$ cat src/rtl/mem_arb_pkg.sv
// Shared types and constants for the memory-port arbiter and its helpers.
package mem_arb_pkg;

  typedef enum logic [1:0] {
    ARB_IDLE  = 2'd0,
    ARB_ISSUE = 2'd1,
    ARB_WAIT  = 2'd2
  } arb_state_e;

  localparam int unsigned REQ_IFETCH = 0;
  localparam int unsigned REQ_DATA   = 1;
  localparam int unsigned REQ_VEC    = 2;

  localparam int unsigned TIMEOUT_CYCLES_DEF = 1024;

endpackage

$ cat src/rtl/rr_picker.sv
// Combinational round-robin picker: first requester at or after ptr_i, wrapping.
module rr_picker #(
  parameter int unsigned N_REQ = 3,
  parameter int unsigned PW    = (N_REQ > 1) ? $clog2(N_REQ) : 1
) (
  input  logic [N_REQ-1:0] req_i,
  input  logic [PW-1:0]    ptr_i,
  output logic [PW-1:0]    winner_o,
  output logic             valid_o
);

  always_comb begin
    winner_o = '0;
    valid_o  = 1'b0;
    for (int unsigned i = 0; i < N_REQ; i++) begin
      int unsigned idx;
      idx = (32'(ptr_i) + i) % N_REQ;
      if (!valid_o && req_i[idx]) begin
        winner_o = PW'(idx);
        valid_o  = 1'b1;
      end
    end
  end

endmodule

$ cat src/rtl/mem_port_arbiter.sv
// Round-robin arbiter sharing the single MMU memory port, one transaction in flight.
// Optional watchdog enabled by defining MEM_ARB_TIMEOUT_EN.
module mem_port_arbiter
  import mem_arb_pkg::*;
#(
  parameter int unsigned N_REQ          = 3,
  parameter int unsigned MEM_W          = 32,
  parameter int unsigned TIMEOUT_CYCLES = TIMEOUT_CYCLES_DEF
) (
  input  logic                     clk,
  input  logic                     rst,
  input  logic [N_REQ-1:0]         req_i,
  input  logic [N_REQ*32-1:0]      addr_i,
  input  logic [N_REQ-1:0]         we_i,
  input  logic [N_REQ*MEM_W/8-1:0] be_i,
  input  logic [N_REQ*MEM_W-1:0]   wdata_i,
  output logic [N_REQ-1:0]         gnt_o,
  output logic [N_REQ-1:0]         rvalid_o,
  output logic [N_REQ-1:0]         err_o,
  output logic [MEM_W-1:0]         rdata_o,
  output logic                     mem_req_o,
  output logic [31:0]              mem_addr_o,
  output logic                     mem_we_o,
  output logic [MEM_W/8-1:0]       mem_be_o,
  output logic [MEM_W-1:0]         mem_wdata_o,
  input  logic                     mem_rvalid_i,
  input  logic                     mem_err_i,
  input  logic [MEM_W-1:0]         mem_rdata_i,
  output logic                     busy_o,
  output logic                     spurious_o
);

  localparam int unsigned PW = (N_REQ > 1) ? $clog2(N_REQ) : 1;
  localparam int unsigned BW = MEM_W / 8;

  arb_state_e         state_q;
  logic [PW-1:0]      rr_ptr_q, winner_q, pick_idx, rr_next;
  logic               pick_valid;
  logic [31:0]        addr_q, sel_addr;
  logic               we_q, sel_we;
  logic [BW-1:0]      be_q, sel_be;
  logic [MEM_W-1:0]   wdata_q, sel_wdata;
  logic               spurious_q;
  logic               busy, resp_c, timeout_c;
  logic [N_REQ-1:0]   win_oh, pick_oh;

  rr_picker #(.N_REQ(N_REQ), .PW(PW)) u_picker (
    .req_i    (req_i),
    .ptr_i    (rr_ptr_q),
    .winner_o (pick_idx),
    .valid_o  (pick_valid)
  );

  always_comb begin
    sel_addr  = '0;
    sel_we    = 1'b0;
    sel_be    = '0;
    sel_wdata = '0;
    for (int unsigned r = 0; r < N_REQ; r++) begin
      if (PW'(r) == pick_idx) begin
        sel_addr  = addr_i[r*32 +: 32];
        sel_we    = we_i[r];
        sel_be    = be_i[r*BW +: BW];
        sel_wdata = wdata_i[r*MEM_W +: MEM_W];
      end
    end
  end

  assign busy    = (state_q != ARB_IDLE);
  assign resp_c  = busy && (mem_rvalid_i || mem_err_i);
  assign win_oh  = N_REQ'(1) << winner_q;
  assign pick_oh = N_REQ'(1) << pick_idx;
  assign rr_next = (winner_q == PW'(N_REQ - 1)) ? '0 : winner_q + 1'b1;

`ifdef MEM_ARB_TIMEOUT_EN
  logic [15:0] cnt_q;
  assign timeout_c = busy && (cnt_q == 16'(TIMEOUT_CYCLES));
`else
  assign timeout_c = 1'b0;
`endif

  always_ff @(posedge clk or posedge rst) begin
    if (rst) begin
      state_q    <= ARB_IDLE;
      rr_ptr_q   <= '0;
      winner_q   <= '0;
      addr_q     <= '0;
      we_q       <= 1'b0;
      be_q       <= '0;
      wdata_q    <= '0;
      spurious_q <= 1'b0;
`ifdef MEM_ARB_TIMEOUT_EN
      cnt_q      <= '0;
`endif
    end else begin
      if (!busy && (mem_rvalid_i || mem_err_i)) spurious_q <= 1'b1;
`ifdef MEM_ARB_TIMEOUT_EN
      if (busy) cnt_q <= cnt_q + 16'd1;
`endif
      case (state_q)
        ARB_IDLE: begin
          if (pick_valid) begin
            winner_q <= pick_idx;
            addr_q   <= sel_addr;
            we_q     <= sel_we;
            be_q     <= sel_be;
            wdata_q  <= sel_wdata;
            state_q  <= ARB_ISSUE;
`ifdef MEM_ARB_TIMEOUT_EN
            cnt_q    <= '0;
`endif
          end
        end
        ARB_ISSUE, ARB_WAIT: begin
          // A response (or watchdog expiry) ends the transaction even while still in ISSUE.
          if (resp_c || timeout_c) begin
            rr_ptr_q <= rr_next;
            state_q  <= ARB_IDLE;
          end else begin
            state_q  <= ARB_WAIT;
          end
        end
        default: state_q <= ARB_IDLE;
      endcase
    end
  end

  assign gnt_o       = (!busy && pick_valid) ? pick_oh : '0;
  assign rvalid_o    = (busy && mem_rvalid_i && !mem_err_i) ? win_oh : '0;
  assign err_o       = (busy && (mem_err_i || timeout_c)) ? win_oh : '0;
  assign rdata_o     = busy ? mem_rdata_i : '0;
  assign mem_req_o   = (state_q == ARB_ISSUE);
  assign mem_addr_o  = addr_q;
  assign mem_we_o    = we_q;
  assign mem_be_o    = be_q;
  assign mem_wdata_o = wdata_q;
  assign busy_o      = busy;
  assign spurious_o  = spurious_q;

endmodule

$ cat config.mk
export PLATFORM = ihp-sg13g2
export DESIGN_NAME = mem_port_arbiter
export DESIGN_NICKNAME = d
export VERILOG_FILES = /design/src/rtl/mem_arb_pkg.sv /design/src/rtl/rr_picker.sv /design/src/rtl/mem_port_arbiter.sv
export SDC_FILE = /design/constraint.sdc
export NUM_CORES = 1
export LEC_CHECK = 0
export ABC_AREA = 1
export BUFFER_PORTS_ARGS = -buffer_cell sg13g2_buf_2
export CAP_MARGIN = 25
export CORE_MARGIN = 20
export CORE_UTILIZATION = 51
export DETAILED_ROUTE_END_ITERATION = 12
export GPL_TIMING_DRIVEN = 0
export HOLD_SLACK_MARGIN = 0.08
export PLACE_DENSITY = 0.89
export RECOVER_POWER = 25
export SYNTH_ARGS = -nofsm -noshare
export SYNTH_HDL_FRONTEND = slang
export SYNTH_HIERARCHICAL = 1
export SYNTH_SLANG_ARGS = --single-unit
$ cat constraint.sdc
create_clock -name clk -period 5.8 [get_ports clk]
set_input_delay 1.45 -clock clk [delete_from_list [all_inputs] [get_ports clk]]
set_output_delay 1.45 -clock clk [all_outputs]
set_load 0.01 [all_outputs]
Word-level counts from Yosys, hierarchy flattened --
Cells that the tools add are included.
Storage, ports and cells: register bits 76, bits in latches 0, memory bits (writable) 0, ROM bits 0, bits of input ports 246, output and inout bits 113, logic and storage cells 76, memories kept 0
Cells by class: add/subtract/negate cells 3, $mul 0, div/mod/pow operators 3, magnitude comparators 3, equal/unequal tests 6, shift-type cells 2, multiplexer cells 32, bitwise logic cells 0, reductions and logical operators 19
Operators by type and width (count):
- 32-bit two-way mux | 7
- 32-bit by 3-bit less-than comparator with 1-bit output (second input constant) | 3
- 32-bit by 2-bit modulo with 32-bit output (second input constant) | 2
- 2-bit by 2-bit modulo with 32-bit output (second input constant) | 1
- 2-bit two-way mux | 6
- 4-bit two-way mux | 3
- 1-bit two-way mux | 9
- 3-bit two-way mux | 3
- 1-bit logical AND | 8
- 1-bit binary-select mux with 2-bit select | 3
- 1-bit by 2-bit left shift with 3-bit output (first input constant) | 2
- 2-bit equality test (second input constant) | 2
- 1-bit logical NOT | 4
- 2-bit logical NOT | 2
- 2-bit case mux with 2 select lines | 1
- 2-bit AND reduction | 2
- 2-bit by 1-bit adder with 3-bit output (second input constant) | 1
- 2-bit by 2-bit adder with 3-bit output (second input constant) | 1
- 2-bit by 1-bit adder with 2-bit output (second input constant) | 1
- 1-bit by 2-bit equality test with 1-bit output (first input constant) | 1
- 2-bit by 1-bit equality test with 1-bit output (second input constant) | 1
- 2-bit equality test (first input constant) | 1
- 2-bit != test (second input constant) | 1
- 2-bit nonzero test | 1
- other kinds (2) | 2

Longest topological paths before layout --
Gate-level depths: netlist (run 1).
depth in word-level cells 14, depth in mapped cells 17, mapped depth without buffers 14

Modules after synthesis --
The synthesis (run 1) kept the hierarchy.
Modules (own cells, without submodules):
- mem_port_arbiter | times used 1, cells an instance 729, area each 9761.5 sq um, sequential area each 3723.1 sq um
- rr_picker | times used 1, cells an instance 33, area each 257.6 sq um, sequential area each 0.0 sq um

Least setup slack after synthesis (run 1) --
No wires, ideal clock.
kind in2out, start in req_i[2], end out gnt_o[1], arrival 2278 ps, required time 4350 ps, path slack 2072 ps, stages on the path 12, buffers on the path 3, cell sequence inv_1 > nor2_1 > nor2_1 > nand2_1 > nor2_2 > nand3_1 > nand2_1 > buf_16 > nand2_2 > buf_8 > buf_8 > nor2_1
On the way: cells in the longest elaborated chain, start to end 11, elaborated cells between the ends (all ways) 19, classes of those cells shift: 1; mux: 13; reduce/logical: 5
RTL lines:
- start: declaration | RTL line mem_port_arbiter.sv:12 | input logic [N_REQ-1:0] req_i,
- 1-bit binary-select mux with 2-bit select | RTL line rr_picker.sv:18 | if (!valid_o && req_i[idx]) begin
- 1-bit two-way mux (not written as such) | RTL line rr_picker.sv:18
- 1-bit two-way mux | RTL line rr_picker.sv:18
- 1-bit logical NOT | RTL line rr_picker.sv:18
- 1-bit logical AND | RTL line rr_picker.sv:18
- 1-bit two-way mux | RTL line rr_picker.sv:18
- 1-bit logical NOT | RTL line rr_picker.sv:18
- 1-bit logical AND | RTL line rr_picker.sv:18
- 2-bit two-way mux (*) | RTL line rr_picker.sv:18
- net pick_idx[0] | RTL line mem_port_arbiter.sv:37 | logic [PW-1:0] rr_ptr_q, winner_q, pick_idx, rr_next;
- 1-bit by 2-bit left shift with 3-bit output (*) | RTL line mem_port_arbiter.sv:72 | assign pick_oh = N_REQ'(1) << pick_idx;
- 3-bit two-way mux (*) | RTL line mem_port_arbiter.sv:128 | assign gnt_o = (!busy && pick_valid) ? pick_oh : '0;
- end: declaration | RTL line mem_port_arbiter.sv:17 | output logic [N_REQ-1:0] gnt_o,
Mark *: on every way through the listed nets, which the timed path passes. The rest lies on a longest branch. The select of a mux whose other input is x is not followed.

Worst setup path in the final report (run 1) --
Same ends and word-level chain as after synthesis.

==> run metrics, run 1 <==
Reg2Reg Depth 18; Slew HR 0.834; xor/xnor share of the synthesized area 0.00290; Final Skew 0.00386 ns; Top Ports 359; Clock Sinks 76; Simple-Gate Fraction of Synth Area 0.360; nets@finish 1447; power per standard cell area around 280 nW/um^2; Syn Inst Count approximately 760; Cell Rows 36; Critical R2R Launch rr_ptr_q[1]$_DFFE_PP0P_; failing checks fanout limit; leading area contributor after synthesis dfrbpq_1; placed instance area between 10000 and 15000 sq um; Final GP Congestion 0.641; kind of critical path in -> out; Compound-Gate Fraction of Synth Area 0.0828; TritonCTS Buffers 17; Yosys top cell area share 0.372; Die Ht 180 um; initial antenna violation count 0; Placeable Area about 19000 sq um; die area between 30000 and 40000 sq um; Period minus WS final approximately 4.8 ns; Vias ~6500; WP data arrival around 3.3 ns; Mapped Nets 1008; sequential element share of the synthesized area 0.372; Resized cells post-CTS 0; Finish-stage setup viols 0; HPWL after DPL 27600 um; Well Taps 0; worst slew pin tran 0.416 ns; CP endpoint kind primary output; design area between 10000 and 15000 sq um; Multi-input gate area approximately 4500 sq um; post-layout util 0.761; RSZ-0062 raised after global routing no; fin. max-slew vios 0; Syn-to-layout area delta 44.3%; period utilisation layout 0.822; Final Power roughly 4 mW; vias in the first global route about 6200; CP required 4.35 ns; Post-Syn Area 10000 sq um; final WL 32400 um; Reg area 3720 sq um; hold depth 2; Die W 180 um; mux share of post-synthesis cell area 0; element type at the critical path start input port; first-pass GRT wire length 47700 um; r2r setup slk 3.28 ns; max-cap check violation count 0; Ant. Diodes 0; Synth area leaders dfrbpq_1 37%, nand3_1 10%, nand2_1 8.8%, nor2_1 8.7%, o21ai_1 8.1%; DRC viols 0; H-tree depth 4; total grt overflow 0; Antenna Nets Post-Route 0; Syn. warnings 4; max-fanout violation count 1; maximum buffer depth of the clock tree 2; Hold Fails Final Rpt 0; setup TNS 0 ns; first-pass iteration count of the detailed router 5; Leak 405 nW; setup bufs post-CTS 0; CP Max Fanout 8; synthesized area per cell 13.1 sq um; Yosys reg bits 76; largest family of logic cells by synthesized area simple AND/OR/NAND/NOR gates; filler instances between 900 and 1000; 1st-iter DRT viols 473; peak supply drop 5.67 mV; GR Util All Layers 0.132; Hold Path Class reg -> reg; Initial Util 0.527; critical path launch point req_i[2]; CTS tree done; Clk pin slew, worst setup/hold paths roughly 0.03 ns; library cells used by synthesis 24; largest net degree at the start of global routing 17; Min-Delay Endpoint mem_wdata_o[4]$_DFFE_PP0P_; status complete, but fails checks; average routed wire per standard cell 26.9 um; share of layout cells above drive strength 1 0.382; CTS hold repair buffers 0; Max Freq 210 MHz; RR Endpoint mem_wdata_o[5]$_DFFE_PP0P_; Worst Min Path Start mem_wdata_o[4]$_DFFE_PP0P_; clock network latency to the later pin of the worst-skew pair 0.29 ns; I/O Buffers 358; vias per cell roughly 5.4; root buffer cell buf_8
## area by class of cell
class | count | share of cell area
plain buffers | 53 | 0.0852
inverters | 104 | 0.0417
flip-flops and latches | 76 | 0.257
repair buffers | 420 | 0.254
clock buffers | 17 | 0.0518
multi-input cells | 529 | 0.309
clock inverters | 4 | 0.00151
## cell usage after synthesis, drive strengths merged
cell type    n
a21o         1
a21oi        1
buf         53
dfrbpq      76
inv        104
nand2      141
nand2b       2
nand3      110
nand4        1
nor2       143
nor2b       34
nor3         4
nor4         1
o21ai       89
xnor2        1
xor2         1
## power breakdown
group	total [mW]	switching, mW	internal, mW
clock	0.589	0.175	0.414
sequential	1.19	0.0894	1.10
combinational	2.24	1.18	1.05
total	4.02	1.45	2.57
## worst max-delay path, stage by stage
cell and delay (ns):
buf_2 0.07, inv_1 0.03, nor2_1 0.05, nor2_1 0.07, nand2_1 0.08, nor2_2 0.09, nand3_1 0.08, nand2_1 0.10
buf_16 0.10, buf_1 0.23, nand2_2 0.11, buf_8 0.09, buf_1 0.21, buf_8 0.14, buf_1 0.18, nor2_1 0.10
buf_2 0.12
## metal layers
| metal | wire [um] | up-vias | share of wire | track usage |
|---|---|---|---|---|
| Metal1 | - | 3318 | - | - |
| Metal2 | 16400 | 2886 | 0.51 | 0.335 |
| Metal3 | 14200 | 247 | 0.44 | 0.204 |
| Metal4 | 1780 | 3 | 0.055 | 0.00384 |
| Metal5 | 19 | - | 0.00059 | 0 |
## sequential cells by signal, summed over array words and instances (netlist names)
register / cells
mem_addr_o: 32
mem_be_o: 4
mem_wdata_o: 32
mem_we_o: 1
rr_ptr_q: 2
spurious_o: 1
state_q: 2
winner_q: 2
## worst max-delay path by stage
stage          endpoint  slack (ns)
4_1_cts        gnt_o[1]        1.02
2_1_floorplan  gnt_o[1]        2.07
6_report       gnt_o[1]        1.03
3_3_place_gp   gnt_o[1]        1.82
5_1_grt        gnt_o[1]        0.86
3_5_place_dp   gnt_o[1]        1.02
## cell families (layout without fill, tap and decap cells)
kind of cell              count (synthesis)  in the layout
buffers and inverters                   157            598
DFF                                      76             76
AOI/OAI and AO/OA                        91             91
and+or+nand+nor                         436            436
xor gates and xnor gates                  2              2
## cell usage in the layout, fill, tap and decap left out
master	instances
buf_2	353
nand2_1	122
nor2_1	120
nand3_1	110
inv_1	104
o21ai_1	89
buf_1	77
dfrbpq_1	76
nor2b_1	34
buf_16	26
buf_8	24
nor2_2	23
nand2_2	19
buf_4	10
nor3_1	3
inv_8	2
inv_4	2
nand2b_1	2
nor3_2	1
a21oi_1	1
xor2_1	1
nor4_1	1
a21o_1	1
xnor2_1	1
nand4_1	1
## through the flow
step | setup WS, ns | cells | hold WS, ns
finish | 1.03 | 1203 | 0.307
CTS | 1.02 | 1203 | 0.311
floorplan | 2.07 | 762 | 0.291
detailed placement | 1.02 | 1182 | 0.289
global placement | 1.82 | 1120 | 0.272
global route | 0.864 | 1203 | 0.320
Note: power is estimated with default switching activity, not from simulation.
==> run 2: changes to the inputs <==
--- a/config.mk
+++ b/config.mk
@@ -9,11 +9,11 @@
 export BUFFER_PORTS_ARGS = -buffer_cell sg13g2_buf_2
 export CAP_MARGIN = 25
 export CORE_MARGIN = 20
-export CORE_UTILIZATION = 51
+export CORE_UTILIZATION = 47
 export DETAILED_ROUTE_END_ITERATION = 12
 export GPL_TIMING_DRIVEN = 0
 export HOLD_SLACK_MARGIN = 0.08
-export PLACE_DENSITY = 0.89
+export PLACE_DENSITY = 0.83
 export RECOVER_POWER = 25
 export SYNTH_ARGS = -nofsm -noshare
 export SYNTH_HDL_FRONTEND = slang
==> constraint.sdc (replaced) <==
create_clock -name clk -period 4.8 [get_ports clk]
set_input_delay 1.2 -clock clk [delete_from_list [all_inputs] [get_ports clk]]
set_output_delay 1.2 -clock clk [all_outputs]
set_load 0.01 [all_outputs]
==> run metrics, run 2 (synthesized netlist as in run 1, its figures left out) <==
Cell Rows 37 (was 36); CTS tree done (unchanged); H-tree depth 4 (unchanged); Resized cells post-CTS 0 (unchanged); failing checks fanout limit (unchanged); max-fanout violation count 1 (unchanged); Hold Path Class reg -> reg (unchanged); average routed wire per standard cell 26.8 um (was 26.9 um); Clk pin slew, worst setup/hold paths 0.03 ns (about the same); Metal4 wire len 1030 um (was 1780 um); element type at the critical path start input port (unchanged); Slew HR 0.849 (was 0.834); Metal2 wire length 16200 um (was 16400 um); CTS hold repair buffers 0 (unchanged); Antenna Nets Post-Route 0 (unchanged); vias in the first global route 6319 (was 6194); power per standard cell area 335 nW/um^2 (was 278 nW/um^2); period utilisation layout 0.893; I/O Buffers 358 (unchanged); Die Ht 186 um (was 180 um); GR Util All Layers 0.121 (was 0.132); root buffer cell buf_8 (unchanged); 1st-iter DRT viols 416 (was 473); Finish-stage setup viols 0 (unchanged); RSZ-0062 raised after global routing no (unchanged); fin. max-slew vios 0 (unchanged); Max Freq 233 MHz; first-pass GRT wire length 46300 um (was 47700 um); share of layout cells above drive strength 1 0.370 (was 0.382); Final WS setup 0.516 ns (was 1.03 ns); setup bufs post-CTS 0 (unchanged); total grt overflow 0 (unchanged); HPWL after DPL 27700 um (was 27600 um); Die W 186 um (was 180 um); commonest cells after routing, fill and taps aside 338 x buf_2, 122 x nand2_1, 120 x nor2_1 (was 353 x buf_2, 122 x nand2_1, 120 x nor2_1); CP endpoint kind primary output (unchanged); Hold Fails Final Rpt 0 (unchanged); Clock Sinks 76 (unchanged); vias per cell 5.13 (was 5.36); setup TNS 0 ns (unchanged); non-filler cells, final 1204 (was 1203); DRC viols 0 (unchanged); CP required 3.60 ns (was 4.35 ns); Ant. Diodes 0 (unchanged); largest net degree at the start of global routing 17 (unchanged); Reg area 3720 sq um (unchanged); status complete, but fails checks (unchanged); Placeable Area 20300 sq um (was 19000 sq um); Syn-to-layout area delta 44.1% (was 44.3%); CP Max Fanout 8 (unchanged); Final Skew 0.00386 ns (about the same); Metal3 wire len 15000 um (was 14200 um); Inst Count DP 1183 (was 1182); Multi-input gate area 4460 sq um (unchanged); Final GP Congestion 0.601 (was 0.641); maximum buffer depth of the clock tree 2 (unchanged); peak supply drop 4.12 mV (was 5.67 mV); first-pass iteration count of the detailed router 4 (was 5); commonest non-fill, non-tap cell in the layout buf_2 (unchanged); max-cap check violation count 0 (unchanged); Well Taps 0 (unchanged); nets@finish 1448 (was 1447); die area 34600 sq um (was 32500 sq um); worst slew pin tran 0.379 ns (was 0.416 ns); WP data arrival 3.08 ns (was 3.32 ns); Leak 478 nW (was 405 nW); Vias 6171 (was 6454); Period minus WS final about 4.3 ns; final WL 32300 um (was 32400 um); Initial Util 0.493 (was 0.527); filler instances 1083 (was 925); dpl ws 0.503 ns (was 1.02 ns); TritonCTS Buffers 17 (unchanged); kind of critical path in -> out (unchanged); clock network latency to the later pin of the worst-skew pair 0.29 ns (about the same); Top Ports 359 (unchanged); initial antenna violation count 0 (unchanged)
run 2: cell types whose count changed in the layout (fill, tap and decap cells not counted):
cell	before	now
buf_2	353	338
buf_1	77	93
run 2: area by class of cell:
| class | instances | share of cell area |
|---|---|---|
| Clock buffer | 17 | 0.0519 |
| Timing Repair Buffer | 421 | 0.253 |
| Clock inverter | 4 | 0.00151 |
| Multi-Input combinational cell | 529 | 0.309 |
| Sequential cell | 76 | 0.258 |
| Inverter | 104 | 0.0417 |
| Buffer | 53 | 0.0853 |
run 2: per-stage QoR:
stage	cell area, sq um	hold slack (ns)	utilization	power (mW)
6_report	14400	0.281	0.710	4.83
5_1_grt	14400	0.300	0.710	5.15
2_1_floorplan	10000	0.291	-	3.19
3_3_place_gp	13300	0.272	0.652	3.94
3_5_place_dp	13700	0.275	0.675	4.15
4_1_cts	14500	0.284	0.713	4.88
run 2: critical path, stage by stage:
cell     delay, ns
buf_2         0.07
inv_1         0.03
nor2_1        0.05
nor2_1        0.07
nand2_1       0.07
nor2_2        0.08
nand3_1       0.09
nand2_1       0.11
buf_16        0.10
buf_1         0.25
nand2_2       0.11
buf_8         0.09
buf_1         0.21
buf_8         0.14
buf_1         0.16
nor2_1        0.12
buf_2         0.12
run 2: worst paths after layout:
path	from	to	slack (ns)	cells past startpoint
max in group asynchronous	rst	mem_addr_o[2]$_DFFE_PP0P_	2.56	7
worst max register to register	rr_ptr_q[1]$_DFFE_PP0P_	winner_q[1]$_DFFE_PP0P_	2.40	18
min in group asynchronous	rst	mem_wdata_o[25]$_DFFE_PP0P_	1.26	3
worst min-delay path	spurious_o$_DFFE_PP0P_	spurious_o$_DFFE_PP0P_	0.28	1
worst max-delay path	req_i[2]	gnt_o[1]	0.52	17
worst min register to register	spurious_o$_DFFE_PP0P_	spurious_o$_DFFE_PP0P_	0.28	1
run 2: report_power, final:
group          total, mW  switching, mW  internal [mW]
combinational       2.68           1.42           1.26
clock              0.721          0.220          0.500
sequential          1.43          0.104           1.33
total               4.83           1.75           3.09
run 2: per-layer routing:
layer   up-vias  share of wire  track usage
Metal1     3317              -            -
Metal2     2714           0.50        0.295
Metal3      140           0.46        0.199
Metal4        0          0.032      0.00183
Metal5        -              0            0
==> run 3: changes to the inputs <==
--- a/config.mk
+++ b/config.mk
@@ -6,14 +6,15 @@
 export NUM_CORES = 1
 export LEC_CHECK = 0
 export ABC_AREA = 1
-export BUFFER_PORTS_ARGS = -buffer_cell sg13g2_buf_2
-export CAP_MARGIN = 25
+export BUFFER_PORTS_ARGS = -buffer_cell sg13g2_buf_1
+export CELL_PAD_IN_SITES_DETAIL_PLACEMENT = 1
+export CELL_PAD_IN_SITES_GLOBAL_PLACEMENT = 1
 export CORE_MARGIN = 20
-export CORE_UTILIZATION = 47
+export CORE_UTILIZATION = 33
 export DETAILED_ROUTE_END_ITERATION = 12
 export GPL_TIMING_DRIVEN = 0
 export HOLD_SLACK_MARGIN = 0.08
-export PLACE_DENSITY = 0.83
+export PLACE_DENSITY_LB_ADDON = 0.1
 export RECOVER_POWER = 25
 export SYNTH_ARGS = -nofsm -noshare
 export SYNTH_HDL_FRONTEND = slang
==> run metrics, run 3 (synthesized netlist as in run 1, its figures left out) <==
power share of the combinational group 0.551 (was 0.555); Seq pwr share 0.299 (was 0.296); internal power 3.02 mW (was 3.09 mW); slowest stage cell, crit path buf_1 (unchanged); GR Util All Layers 0.104 (was 0.121); vias per cell 5.11 (was 5.13); total grt overflow 0 (unchanged); Clock Sinks 76 (unchanged); Placeable Area 29600 sq um (was 20300 sq um); Finish-stage setup viols 0 (unchanged); Ant. Diodes 0 (unchanged); vias in the first global route 6812 (was 6319); H-tree depth 4 (unchanged); clock network latency to the later pin of the worst-skew pair 0.30 ns (was 0.29 ns); Hold Path Class reg -> reg (unchanged); Die W 214 um (was 186 um); maximum buffer depth of the clock tree 2 (unchanged); CP Max Fanout 8 (unchanged); 1st-iter DRT viols 156 (was 416); RSZ-0062 raised after global routing no (unchanged); CP Cell Sequence buf_1, inv_1, nor2_1, nor2_1, nand2_1, nor2_2, nand3_1, nand2_1, buf_16, buf_1, nand2_2, buf_8, buf_1, buf_8, buf_1, nor2_1, buf_1 (was buf_2, inv_1, nor2_1, nor2_1, nand2_1, nor2_2, nand3_1, nand2_1, buf_16, buf_1, nand2_2, buf_8, buf_1, buf_8, buf_1, nor2_1, buf_2); DRC viols 0 (unchanged); fin. max-slew vios 0 (unchanged); CTS hold repair buffers 0 (unchanged); initial antenna violation count 0 (unchanged); setup bufs post-CTS 0 (unchanged); power share of the clock group 0.151 (was 0.149); filler instances 2312 (was 1083); Clk pin slew, worst setup/hold paths 0.03 ns (about the same); Final WS setup 0.466 ns (was 0.516 ns); slowest stage delay, CP 0.25 ns (about the same); CTS tree done (unchanged); max-fanout violation count 1 (unchanged); Antenna Nets Post-Route 0 (unchanged); kind of critical path in -> out (unchanged); failing checks fanout limit (unchanged); largest net degree at the start of global routing 17 (unchanged); Max Freq 231 MHz (was 233 MHz); commonest non-fill, non-tap cell in the layout buf_1 (was buf_2); average routed wire per standard cell 30.1 um (was 26.8 um); share of layout cells above drive strength 1 0.0972 (was 0.370); Syn-to-layout area delta 38.2% (was 44.1%); first-pass GRT wire length 52100 um (was 46300 um); nets@finish 1448 (unchanged); TritonCTS Buffers 17 (unchanged); Critical R2R Launch rr_ptr_q[1]$_DFFE_PP0P_ (unchanged); Resized cells post-CTS 0 (unchanged); critical path launch point req_i[2] (unchanged); commonest cells after routing, fill and taps aside 421 x buf_1, 122 x nand2_1, 120 x nor2_1 (was 338 x buf_2, 122 x nand2_1, 120 x nor2_1); I/O Buffers 358 (unchanged); Final Skew 0.00322 ns (was 0.00386 ns); first-pass iteration count of the detailed router 4 (unchanged); Vias 6152 (was 6171); WP data arrival 3.13 ns (was 3.08 ns); Slew HR 0.832 (was 0.849); Period minus WS final 4.33 ns (was 4.28 ns); post-layout util 0.468 (was 0.710); Die Ht 214 um (was 186 um); worst slew pin tran 0.422 ns (was 0.379 ns); max-cap check violation count 0 (unchanged); final WL 36200 um (was 32300 um); Most Frequent Cell on Critical Path buf_1; CP required 3.60 ns (about the same); period utilisation layout 0.903 (was 0.893); Well Taps 0 (unchanged); Sw Share 0.371 (was 0.361); peak supply drop 6.26 mV (was 4.12 mV); root buffer cell buf_8 (unchanged); dpl ws 0.439 ns (was 0.503 ns); Psw 1.78 mW (was 1.75 mW); Leak 943 nW (was 478 nW); Hold Fails Final Rpt 0 (unchanged); die area 45900 sq um (was 34600 sq um); Cell Rows 45 (was 37); Worst Min Path Start spurious_o$_DFFE_PP0P_ (unchanged); setup TNS 0 ns (unchanged); element type at the critical path start input port (unchanged); Initial Util 0.339 (was 0.493); Final GP Congestion 0.601 (about the same); Top Ports 359 (unchanged); HPWL after DPL 31500 um (was 27700 um); CP endpoint kind primary output (unchanged); status complete, but fails checks (unchanged); power per standard cell area 347 nW/um^2 (was 335 nW/um^2)
==> run 3: final timing paths <==
path,to,slack [ns],cells past startpoint
min in group asynchronous,mem_wdata_o[23]$_DFFE_PP0P_,1.39,3
max in group asynchronous,mem_wdata_o[17]$_DFFE_PP0P_,2.63,6
worst min-delay path,spurious_o$_DFFE_PP0P_,0.28,1
worst max register to register,mem_addr_o[26]$_DFFE_PP0P_,2.27,18
worst max-delay path,gnt_o[1],0.47,17
worst min register to register,spurious_o$_DFFE_PP0P_,0.28,1
==> run 3: metal layers <==
layer   routed length (um)  GRT usage
Metal2               17300      0.232
Metal4                 601    0.00476
Metal5                   7          0
Metal3               18300      0.185
==> run 3: layout make-up <==
cell class,count,area [sq um],share of cell area
Inverter,104,602,0.0435
Timing Repair Buffer,421,3060,0.221
Multi-Input combinational cell,529,4460,0.322
Sequential cell,76,3720,0.269
Clock inverter,4,21.8,0.00157
Buffer,53,1230,0.0890
Clock buffer,17,749,0.0541
==> run 3: worst max-delay path: cells and delay by family <==
kind,cells,cell delay [ns]
buffers and inverters,9,1.26
and+or+nand+nor,8,0.67
==> run 3: power by group through the flow <==
stage | sequential, mW | combinational [mW] | clock [mW]
global placement | 1.43 | 2.50 | 0
finish | 1.43 | 2.64 | 0.724
global route | 1.46 | 2.96 | 0.757
CTS | 1.44 | 2.71 | 0.735
floorplan | 1.49 | 1.71 | 0
detailed placement | 1.44 | 2.70 | 0
==> run 3: per-stage QoR <==
step / area [sq um] / total power, mW / cells / hold WS [ns]
2_1_floorplan: 10000 / 3.19 / 762 / 0.291
3_3_place_gp: 12600 / 3.94 / 1120 / 0.270
3_5_place_dp: 13100 / 4.14 / 1183 / 0.275
4_1_cts: 13800 / 4.88 / 1204 / 0.283
5_1_grt: 13800 / 5.17 / 1204 / 0.295
6_report: 13800 / 4.80 / 1204 / 0.280
